`src/rtl/deser8_way_pkg.sv`:
```
// deser8_way_pkg: shared widths, output FSM encoding and bit-position helper
package deser8_way_pkg;
    localparam int DESER_W = 8;
    localparam int CNT_W = 3;
    typedef enum logic {EMPTY = 1'b0, FULL = 1'b1} state_t;
    function automatic logic [CNT_W-1:0] bit_pos(input logic [CNT_W-1:0] pos, input bit lsb_first);
        return lsb_first ? pos : CNT_W'(DESER_W - 1) - pos;
    endfunction
endpackage

```
`src/rtl/deser8_way_if.sv`:
```
// deser8_way_if: serial input and byte output handshakes of the deserializer
interface deser8_way_if;
    import deser8_way_pkg::*;
    logic in_valid, in_bit, in_sof, in_ready;
    logic out_valid, out_ready, out_any, sync_err;
    logic [DESER_W-1:0] out;
    modport master (
        output in_valid, in_bit, in_sof, out_ready,
        input in_ready, out_valid, out, out_any, sync_err
    );
    modport slave (
        input in_valid, in_bit, in_sof, out_ready,
        output in_ready, out_valid, out, out_any, sync_err
    );
endinterface

```
`src/rtl/deser8_way_or8_reduce.sv`:
```
// or8_reduce: 8-way OR built as a three-level tree of 2-input ORs
module or8_reduce (
    input logic [7:0] d,
    output logic y
);
    logic [3:0] l1;
    logic [1:0] l2;
    assign l1 = d[7:4] | d[3:0];
    assign l2 = l1[3:2] | l1[1:0];
    assign y = l2[1] | l2[0];
endmodule

```
`src/rtl/deser8_way.sv`:
```
// deser8_way: bit-serial to byte deserializer with one-entry output holding register
module deser8_way
    import deser8_way_pkg::*;
#(
    parameter bit LSB_FIRST = 1'b1
) (
    input logic clk,
    input logic rst_n,
    deser8_way_if.slave bus
);
    state_t state, state_nxt;
    logic [CNT_W-1:0] count, pos;
    logic [DESER_W-1:0] shreg, shreg_nxt, out_q;
    logic sync_err_q, in_fire, last, done, any;

    assign last = count == CNT_W'(DESER_W - 1);
    assign bus.in_ready = !(last && state == FULL && !bus.out_ready);
    assign in_fire = bus.in_valid && bus.in_ready;
    // an sof bit at the last position restarts the frame, so it never completes a byte
    assign done = in_fire && !bus.in_sof && last;
    assign pos = bit_pos(bus.in_sof ? '0 : count, LSB_FIRST);

    always_comb begin
        shreg_nxt = bus.in_sof ? '0 : shreg;
        shreg_nxt[pos] = bus.in_bit;
    end

    always_comb begin
        state_nxt = done ? FULL : (bus.out_ready ? EMPTY : state);
    end

    always_ff @(posedge clk) begin
        if (!rst_n) begin
            state <= EMPTY;
            count <= '0;
            shreg <= '0;
            out_q <= '0;
            sync_err_q <= 1'b0;
        end else begin
            state <= state_nxt;
            sync_err_q <= in_fire && bus.in_sof && count != '0;
            if (in_fire) begin
                count <= bus.in_sof ? CNT_W'(1) : count + 1'b1;
                shreg <= done ? '0 : shreg_nxt;
            end
            if (done) out_q <= shreg_nxt;
        end
    end

    or8_reduce u_or8 (.d(out_q), .y(any));

    assign bus.out = out_q;
    assign bus.out_valid = state == FULL;
    assign bus.out_any = any && state == FULL;
    assign bus.sync_err = sync_err_q;
endmodule

```
`src/flat_wrapper.sv`:
```
// flat-port wrapper written by rule: the top's interface ports become plain ports
module deser8_way_flat import deser8_way_pkg::*;
#(
    parameter bit LSB_FIRST = 1'b1
)
  (clk, rst_n, bus_in_valid, bus_in_bit, bus_in_sof, bus_out_ready, bus_in_ready, bus_out_valid, bus_out, bus_out_any, bus_sync_err);
  deser8_way_if bus_i ();
  input logic clk;
  input logic rst_n;
  input wire logic [$bits(bus_i.in_valid)-1:0] bus_in_valid;
  input wire logic [$bits(bus_i.in_bit)-1:0] bus_in_bit;
  input wire logic [$bits(bus_i.in_sof)-1:0] bus_in_sof;
  input wire logic [$bits(bus_i.out_ready)-1:0] bus_out_ready;
  output wire logic [$bits(bus_i.in_ready)-1:0] bus_in_ready;
  output wire logic [$bits(bus_i.out_valid)-1:0] bus_out_valid;
  output wire logic [$bits(bus_i.out)-1:0] bus_out;
  output wire logic [$bits(bus_i.out_any)-1:0] bus_out_any;
  output wire logic [$bits(bus_i.sync_err)-1:0] bus_sync_err;
  assign bus_i.in_valid = bus_in_valid;
  assign bus_i.in_bit = bus_in_bit;
  assign bus_i.in_sof = bus_in_sof;
  assign bus_i.out_ready = bus_out_ready;
  assign bus_in_ready = bus_i.in_ready;
  assign bus_out_valid = bus_i.out_valid;
  assign bus_out = bus_i.out;
  assign bus_out_any = bus_i.out_any;
  assign bus_sync_err = bus_i.sync_err;
  deser8_way #(.LSB_FIRST(LSB_FIRST)) u_core (.clk(clk), .rst_n(rst_n), .bus(bus_i));
endmodule
```
`config.mk`:
```
export PLATFORM = ihp-sg13g2
export DESIGN_NAME = deser8_way_flat
export DESIGN_NICKNAME = d
export VERILOG_FILES = /design/src/rtl/deser8_way_pkg.sv /design/src/rtl/deser8_way_if.sv /design/src/rtl/deser8_way_or8_reduce.sv /design/src/rtl/deser8_way.sv /design/src/flat_wrapper.sv
export SDC_FILE = /design/constraint.sdc
export NUM_CORES = 1
export LEC_CHECK = 0
export BUFFER_PORTS_ARGS = -buffer_cell sg13g2_buf_1
export CAP_MARGIN = 20
export CORE_MARGIN = 22
export CORE_UTILIZATION = 27
export CTS_CLUSTER_SIZE = 8
export DETAILED_ROUTE_END_ITERATION = 16
export PLACE_DENSITY = 0.51
export SLEW_MARGIN = 20
export SYNTH_ARGS = -nofsm -noshare
export SYNTH_HDL_FRONTEND = slang
export SYNTH_SLANG_ARGS = --single-unit
```
`constraint.sdc`:
```
create_clock -name clk -period 3.3 [get_ports clk]
set_input_delay 0.495 -clock clk [delete_from_list [all_inputs] [get_ports clk]]
set_output_delay 0.495 -clock clk [all_outputs]
set_load 0.02 [all_outputs]
```
==> impl_metrics.json, run 1 <==
{
  "status": "completed",
  "yosysMostFrequentCell": "dfrbpq_1",
  "ctsLongestPathBuffers": 2,
  "cts_tree": "built",
  "ant_nets": 0,
  "ys_seq_area_frac": 0.5009,
  "finalSetupViolations": 0,
  "diodes": 0,
  "die_y_microns": 129.1,
  "synth_flop_cell": "dfrbpq_1",
  "tightest_slew_ns": 0.3285,
  "fill_cells": 498,
  "timing.final.hold_violations": 0,
  "synth-seq-cells": 20,
  "p_leak_nw": 303.3,
  "dr.pass1.iters": 4,
  "synthTopCellsByArea": "dfrbpq_1 (50%), o21ai_1 (8.3%), a21oi_1 (5.6%)",
  "die_w_microns": 129.1,
  "syn_avg_cell_area_sq_um": 16.16,
  "fin_tns_setup_ns": 0,
  "slew_headroom": 0.8690,
  "cp-end-kind": "output pin",
  "worstPathMaxFanout": 7,
  "synth.distinct_cells": 24,
  "cellPowerDensity_nw_per_um2": 208.3,
  "crit_type": "flip-flop to output pin",
  "cts_resized": 0,
  "yosys_warnings": 1,
  "routed_via_density": 5.370,
  "place.gp.congestion": 0.4531,
  "dr_total_vias": 870,
  "port_buffers": 17,
  "syn2layout_area_growth_pct": 14.56,
  "finalWirelength_microns": 3511,
  "drive_above_1_share": 0.04938,
  "crit_path_start_kind": "flip-flop",
  "drc": 0,
  "initial_core_util": 0.2768,
  "worst_r2r_path_depth": 5,
  "fin_crit_ns": 1.470,
  "core_sq_um": 7065,
  "timing.fmax_mhz": 680.2,
  "power.internal_uw": 394.4,
  "cts_made_buffers": 5,
  "dieArea_sq_um": 16670,
  "rows": 22,
  "synth_common_cells": "dfrbpq_1 (20), o21ai_1 (18), a21oi_1 (12)",
  "hp-class": "flip-flop to flip-flop",
  "hpwl_microns": 2768,
  "grt_max_degree": 9,
  "cts_hold_buf": 0,
  "clockPowerShare": 0.238,
  "synth.top_cell.area_share": 0.5009,
  "p_sw_uw": 72.17,
  "drv_fanout": 0,
  "clkLatencyLatePin_ns": 0.20,
  "nNetsFinal": 170,
  "maxCapViolCount": 0,
  "drt_iter0_drc": 62,
  "drv_slew": 0,
  "required_ns": 2.80,
  "place_ws_ns": 1.798,
  "grt_pass1_vias": 951,
  "grt_use_total": 0.03306,
  "combPwrFrac": 0.051,
  "swShare": 0.1546,
  "cp.arrival_ns": 0.98,
  "overflow": 0,
  "antenna_found_initial": 0,
  "netlist_area_sq_um": 1956,
  "cts_max_level": 2,
  "clk_pin_slew_ns": 0.05,
  "ios": 18,
  "ir_worst_vdd_mv": 2.078,
  "grt_pass1_wl_microns": 5882,
  "cts-root-buf": "buf_4",
  "pwr-share-seq": 0.711,
  "fin_crit_sh": 0.4455,
  "cts_sinks": 20,
  "rsz0062_at_grt": "no",
  "skew_ns": 0.007321,
  "taps": 0,
  "yosysTopAreaCell": "dfrbpq_1",
  "finalWorstSetupSlack_ns": 1.830,
  "syn_inst": 121,
  "cts_setup_buffers": 0,
  "whs_path_depth": 2,
  "wl_per_cell_microns": 21.67
}
## sequential cells by signal, summed over array words and instances (netlist names)
signal and flops:
u_core.shreg 7, u_core.bus.out 8, u_core.bus.out_valid 1, u_core.count 3, u_core.bus.sync_err 1
## critical path: stages (launching register included)
cell,delay [ns]
dfrbpq_1,0.23
nand3_1,0.28
nand2b_1,0.14
buf_1,0.12
## path summary, 6_finish.rpt
kind,end,slack [ns],startpoint
worst max register to register,u_core.shreg[6],1.86,u_core.count[0]
worst max-delay path,bus_in_ready,1.83,u_core.count[0]
worst min register to register,u_core.shreg[1],0.29,u_core.shreg[1]
worst min-delay path,u_core.shreg[1],0.29,u_core.shreg[1]
## stage by stage
stage,instance area (sq um),total power [mW],utilization,cells,hold WS [ns]
after floorplan,2094,0.3542,-,140,0.2667
after global placement,2168,0.3596,0.3069,157,0.2800
after detailed placement,2168,0.3596,0.3069,157,0.2841
after CTS,2241,0.4708,0.3172,162,0.2972
after global routing,2241,0.4818,0.3172,162,0.3158
final,2241,0.4669,0.3172,162,0.2932
## kinds of logic (layout without fill, tap and decap cells)
logic type | count (synthesis) | in the layout | synth area share
AO/OA/AOI/OAI | 33 | 33 | 0.1614
multiplexers | 3 | 3 | 0.02783
AND/OR/NAND/NOR | 46 | 46 | 0.2226
buffers and inverters | 18 | 40 | 0.08349
flip-flops | 20 | 20 | 0.5009
other | 1 | 20 | 0.003711
## layer usage
layer,vias up,track usage,routed length [microns]
Metal1,492,-,-
Metal2,369,0.08969,2062
Metal5,-,0,0
Metal3,9,0.04796,1410
Metal4,0,0,39
## final cells by class
type | instances | area, sq um | share of cell area
repair buffers | 26 | 188.7 | 0.08421
tie cells | 20 | 145.2 | 0.06478
inverters | 9 | 48.99 | 0.02186
flip-flops and latches | 20 | 979.8 | 0.4372
clock buffers | 5 | 72.58 | 0.03239
multi-input cells | 82 | 805.6 | 0.3595
## power by group through the flow
stage / Clock (mW) / Combinational (mW) / Sequential (mW)
2_1_floorplan: 0 / 0.0189 / 0.335
3_3_place_gp: 0 / 0.0235 / 0.336
3_5_place_dp: 0 / 0.0236 / 0.336
4_1_cts: 0.115 / 0.0237 / 0.332
5_1_grt: 0.123 / 0.0273 / 0.332
6_report: 0.111 / 0.0237 / 0.332
## cell usage in the layout (no fill, tap or decap), drive strengths merged
cell type and count:
nand2 4, a21oi 14, dfrbpq 20, nand3b 3
nor3 2, and3 1, and2 1, nor2b 7
nor4 4, or3 2, mux2 3, nand2b 4
o21ai 18, tiehi 20, nor2 8, inv 9
buf 31, nand3 10, a221oi 1
No activity file was read; power rests on OpenSTA's default activity.
==> run 2, diff against run 1 <==
Clock period 3.3 ns to 1.4 ns, I/O delays scaled along.
==> impl_metrics.json, run 2 (synthesis gave the netlist of run 1 again) <==
{
  "layoutNonFillerInstCount": 165,
  "wl_metal3_microns": 1450,
  "grt_pass1_vias": 972,
  "finalSetupViolations": 0,
  "ant_nets": 0,
  "finalWorstSetupSlack_ns": 0.2901,
  "cts_tree": "built",
  "cellPowerDensity_nw_per_um2": 484.2,
  "metal4_length_microns": 137,
  "cp_slowest_stage_delay_ns": 0.22,
  "critPathSlowestCell": "dfrbpq_1",
  "largest_register_ffs": 8,
  "place.gp.congestion": 0.4531,
  "mostFrequentLayoutCells": "buf_1 (29), dfrbpq_1 (20), tiehi (20)",
  "final_util": 0.3202,
  "crit_type": "flip-flop to flip-flop",
  "fin_crit_ns": 1.110,
  "dieArea_sq_um": 16670,
  "timing.fmax_mhz": 901.0,
  "timing.final.hold_violations": 0,
  "r2r-start": "u_core.count[0]",
  "clk_pin_slew_ns": 0.04,
  "rows": 22,
  "drt_iter0_drc": 38,
  "cts_sinks": 20,
  "regArea_sq_um": 979.8,
  "finalInstanceArea_sq_um": 2263,
  "fin_tns_setup_ns": 0,
  "place_ws_ns": 0.3051,
  "fill_cells": 501,
  "cts-root-buf": "buf_4",
  "whs_path_depth": 3,
  "cp.arrival_ns": 1.15,
  "hp-class": "input pin to flip-flop",
  "overflow": 0,
  "place_area_sq_um": 2190,
  "die_y_microns": 129.1,
  "p_leak_nw": 300.8,
  "hold_start": "bus_in_valid",
  "p_total_mw": 1.096,
  "hold_ws_ns": 0.2658,
  "skew_ns": 0.004780,
  "port_buffers": 17,
  "slew_headroom": 0.8847,
  "routedLengthmetal2_microns": 2083,
  "cts_made_buffers": 5,
  "dr_total_vias": 905,
  "cts_hold_buf": 0,
  "multi_input_area_sq_um": 805.6,
  "worst_r2r_path_depth": 5,
  "ctsLongestPathBuffers": 2,
  "grt_max_degree": 9,
  "crit_chain": "nand3_1 > o21ai_1 > buf_1 > nand3_1 > o21ai_1",
  "antenna_found_initial": 0,
  "cts_max_level": 2,
  "cts_setup_buffers": 0,
  "crit_path_start_kind": "flip-flop",
  "cts_resized": 0,
  "ir_worst_vdd_mv": 1.882,
  "worstPathMaxFanout": 7,
  "maxCapViolCount": 0,
  "dr.pass1.iters": 4,
  "nNetsFinal": 173,
  "hpwl_microns": 2873,
  "final_common_cell": "buf_1",
  "grt_use_total": 0.03231,
  "drive_above_1_share": 0.04848,
  "routed_via_density": 5.485,
  "critPathBufInv": 1,
  "diodes": 0,
  "syn2layout_area_growth_pct": 15.68,
  "clkLatencyLatePin_ns": 0.19,
  "r2r_setup_slack_ns": 0.29,
  "status": "completed",
  "drv_fanout": 0,
  "taps": 0,
  "placed_cells": 160,
  "wl_per_cell_microns": 22.25,
  "finalWirelength_microns": 3671,
  "cp_top_family": "simple AND/OR/NAND/NOR gates",
  "initial_core_util": 0.2768,
  "grt_pass1_wl_microns": 5832,
  "drc": 0,
  "tightest_slew_ns": 0.2890,
  "rsz0062_at_grt": "no",
  "r2r_end": "u_core.shreg[3]",
  "fin_crit_sh": 0.7928,
  "drv_slew": 0,
  "die_w_microns": 129.1,
  "ios": 18,
  "cp-end-kind": "flip-flop",
  "required_ns": 1.44,
  "core_sq_um": 7065,
  "min_to": "u_core.bus.sync_err"
}
-- run 2: changes by cell type in the layout (fill, tap and decap cells not counted), sizes merged --
cell	previous run	this run
buf	31	34
-- run 2: where the power goes --
group	internal (mW)	switching, mW	total [mW]
logic	0.0196	0.0385	0.0580
registers	0.779	0.00308	0.782
clock network	0.131	0.124	0.255
-- run 2: worst reg2reg max path, stage delays in order, from the launching register on --
cell and delay, ns:
dfrbpq_1 0.22, nand3_1 0.17, o21ai_1 0.18, buf_1 0.21, nand3_1 0.13, o21ai_1 0.06
-- run 2: how the worst max path moves through the flow --
stage	startpoint	end	slack [ns]	depth (start not counted)
after detailed placement	u_core.count[0]	u_core.shreg[1]	0.31	5
after floorplan	u_core.count[1]	u_core.bus.out[5]	0.31	7
after CTS	u_core.count[0]	u_core.shreg[3]	0.28	5
final	u_core.count[0]	u_core.shreg[3]	0.29	5
after global routing	u_core.count[0]	u_core.shreg[3]	0.17	5
after global placement	u_core.count[0]	u_core.shreg[1]	0.31	5
-- run 2: cell type report --
class | count | area share
Inverter | 9 | 0.02165
Clock buffer | 5 | 0.03208
Timing Repair Buffer | 29 | 0.09302
Tie cell | 20 | 0.06415
Sequential cell | 20 | 0.4330
Multi-Input combinational cell | 82 | 0.3561
-- run 2: per-layer routing --
metal / share of wire / GRT usage / up-vias
Metal2: 0.57 / 0.08328 / 381
Metal5: 0 / 0 / -
Metal3: 0.39 / 0.04709 / 23
Metal1: - / - / 501
Metal4: 0.037 / 0.004077 / 0
==> run 3, diff against run 2 <==
Settings changed: PLACE_DENSITY 0.51 to 0.53.
Clock period 1.4 ns to 0.92 ns, I/O delays scaled along.
==> impl_metrics.json, run 3 (synthesis gave the netlist of run 1 again) <==
{
  "final_common_cell": "buf_1",
  "place.gp.congestion": 0.4531,
  "initial_core_util": 0.2768,
  "status": "finished with violations",
  "p_total_mw": 1.696,
  "required_ns": 0.98,
  "grt_use_total": 0.03526,
  "grt_max_degree": 9,
  "cts-root-buf": "buf_4",
  "skew_ns": 0.001895,
  "clkLatencyLatePin_ns": 0.19,
  "hpwl_microns": 3106,
  "ant_nets": 0,
  "fin_tns_setup_ns": -0.4753,
  "dr.pass1.iters": 4,
  "p_leak_nw": 291.2,
  "fin_crit_sh": 1.065,
  "grt_pass1_vias": 1032,
  "cts_made_buffers": 5,
  "cp_slowest_stage_delay_ns": 0.19,
  "antenna_found_initial": 0,
  "port_buffers": 17,
  "violations": "setup timing",
  "finalWirelength_microns": 3891,
  "place_area_sq_um": 2368,
  "drive_above_1_share": 0.1749,
  "finalInstanceArea_sq_um": 2537,
  "slew_headroom": 0.9271,
  "cts_hold_buf": 0,
  "ctsLongestPathBuffers": 2,
  "ios": 18,
  "worstPathMaxFanout": 8,
  "dr_total_vias": 1007,
  "critPathSlowestCell": "dfrbpq_2",
  "cts_max_level": 2,
  "rows": 22,
  "cts_sinks": 20,
  "hold_ws_ns": 0.1794,
  "timing.final.hold_violations": 0,
  "finalWorstSetupSlack_ns": -0.05972,
  "diodes": 0,
  "timing.fmax_mhz": 1021,
  "crit_chain": "nand3_1 > buf_1 > nor4_2 > buf_8 > o21ai_1 > a21oi_1",
  "cp.arrival_ns": 1.04,
  "largest_register_ffs": 8,
  "die_y_microns": 129.1,
  "routed_via_density": 5.503,
  "clk_pin_slew_ns": 0.04,
  "die_w_microns": 129.1,
  "tightest_slew_ns": 0.1827,
  "drv_fanout": 0,
  "crit_type": "flip-flop to flip-flop",
  "wl_per_cell_microns": 21.26,
  "core_sq_um": 7065,
  "cts_tree": "built",
  "rsz0062_at_grt": "yes",
  "syn2layout_area_growth_pct": 29.68,
  "hp-class": "input pin to flip-flop",
  "ir_worst_vdd_mv": 2.331,
  "fin_crit_ns": 0.9797,
  "cp-end-kind": "flip-flop",
  "taps": 0,
  "dieArea_sq_um": 16670,
  "cellPowerDensity_nw_per_um2": 668.6,
  "drv_slew": 0,
  "drt_iter0_drc": 87,
  "nNetsFinal": 191,
  "overflow": 0,
  "maxCapViolCount": 0,
  "grt_pass1_wl_microns": 6228,
  "final_util": 0.3590,
  "crit_path_start_kind": "flip-flop",
  "mostFrequentLayoutCells": "buf_1 (35), tiehi (20), o21ai_1 (18)",
  "finalSetupViolations": 16,
  "drc": 0
}
==> run 3: changes by cell type in the layout (fill, tap and decap cells not counted), sizes merged <==
| cell | previous run | this run |
|---|---|---|
| buf | 34 | 52 |
==> run 3: metal layers <==
metal,vias to the layer above,track usage,wire length [microns],share of wire
Metal1,540,-,-,-
Metal2,453,0.09406,2252,0.58
Metal3,14,0.05147,1553,0.40
Metal4,0,0.001165,85,0.022
Metal5,-,0,0,0
==> run 3: final cells by class <==
class / instances / area (sq um)
fillers: 475 / 4529
flip-flops and latches: 20 / 985.2
clock buffers: 5 / 72.58
tie cells: 20 / 145.2
inverters: 9 / 48.99
multi-input cells: 82 / 852.8
repair buffers: 47 / 431.8
==> run 3: critical path: cells and delay by family (launching register included) <==
kind            cells  cell delay [ns]
buf+inv             2             0.24
flops               1             0.19
simple gates        2             0.28
compound gates      2             0.14
==> run 3: power breakdown <==
group	internal (mW)	switching, mW	total [mW]
sequential	1.19	0.00340	1.19
clock	0.200	0.190	0.390
combinational	0.0477	0.0673	0.115
total	1.43	0.261	1.70
==> run 3: stage by stage <==
stage	setup slack, ns	cells
finish	-0.05972	183
global route	-0.1394	183
CTS	-0.04790	182
detailed placement	-0.08287	174
floorplan	-0.1664	140
global placement	-0.05557	174
==> run 3: what timing repair did <==
item	4_1_cts	5_1_grt
gates resized for setup	11	4
pin swaps	12	7
endpoints found under the setup margin	21	21
setup buffers	3	1
==> run 3: worst paths after layout <==
path | start | endpoint | slack, ns | cells past startpoint
max reg2reg | u_core.count[2] | u_core.bus.out[6] | -0.06 | 6
max | u_core.count[2] | u_core.bus.out[6] | -0.06 | 6
min reg2reg | u_core.shreg[5] | u_core.shreg[5] | 0.30 | 2
min | rst_n | u_core.shreg[3] | 0.18 | 3
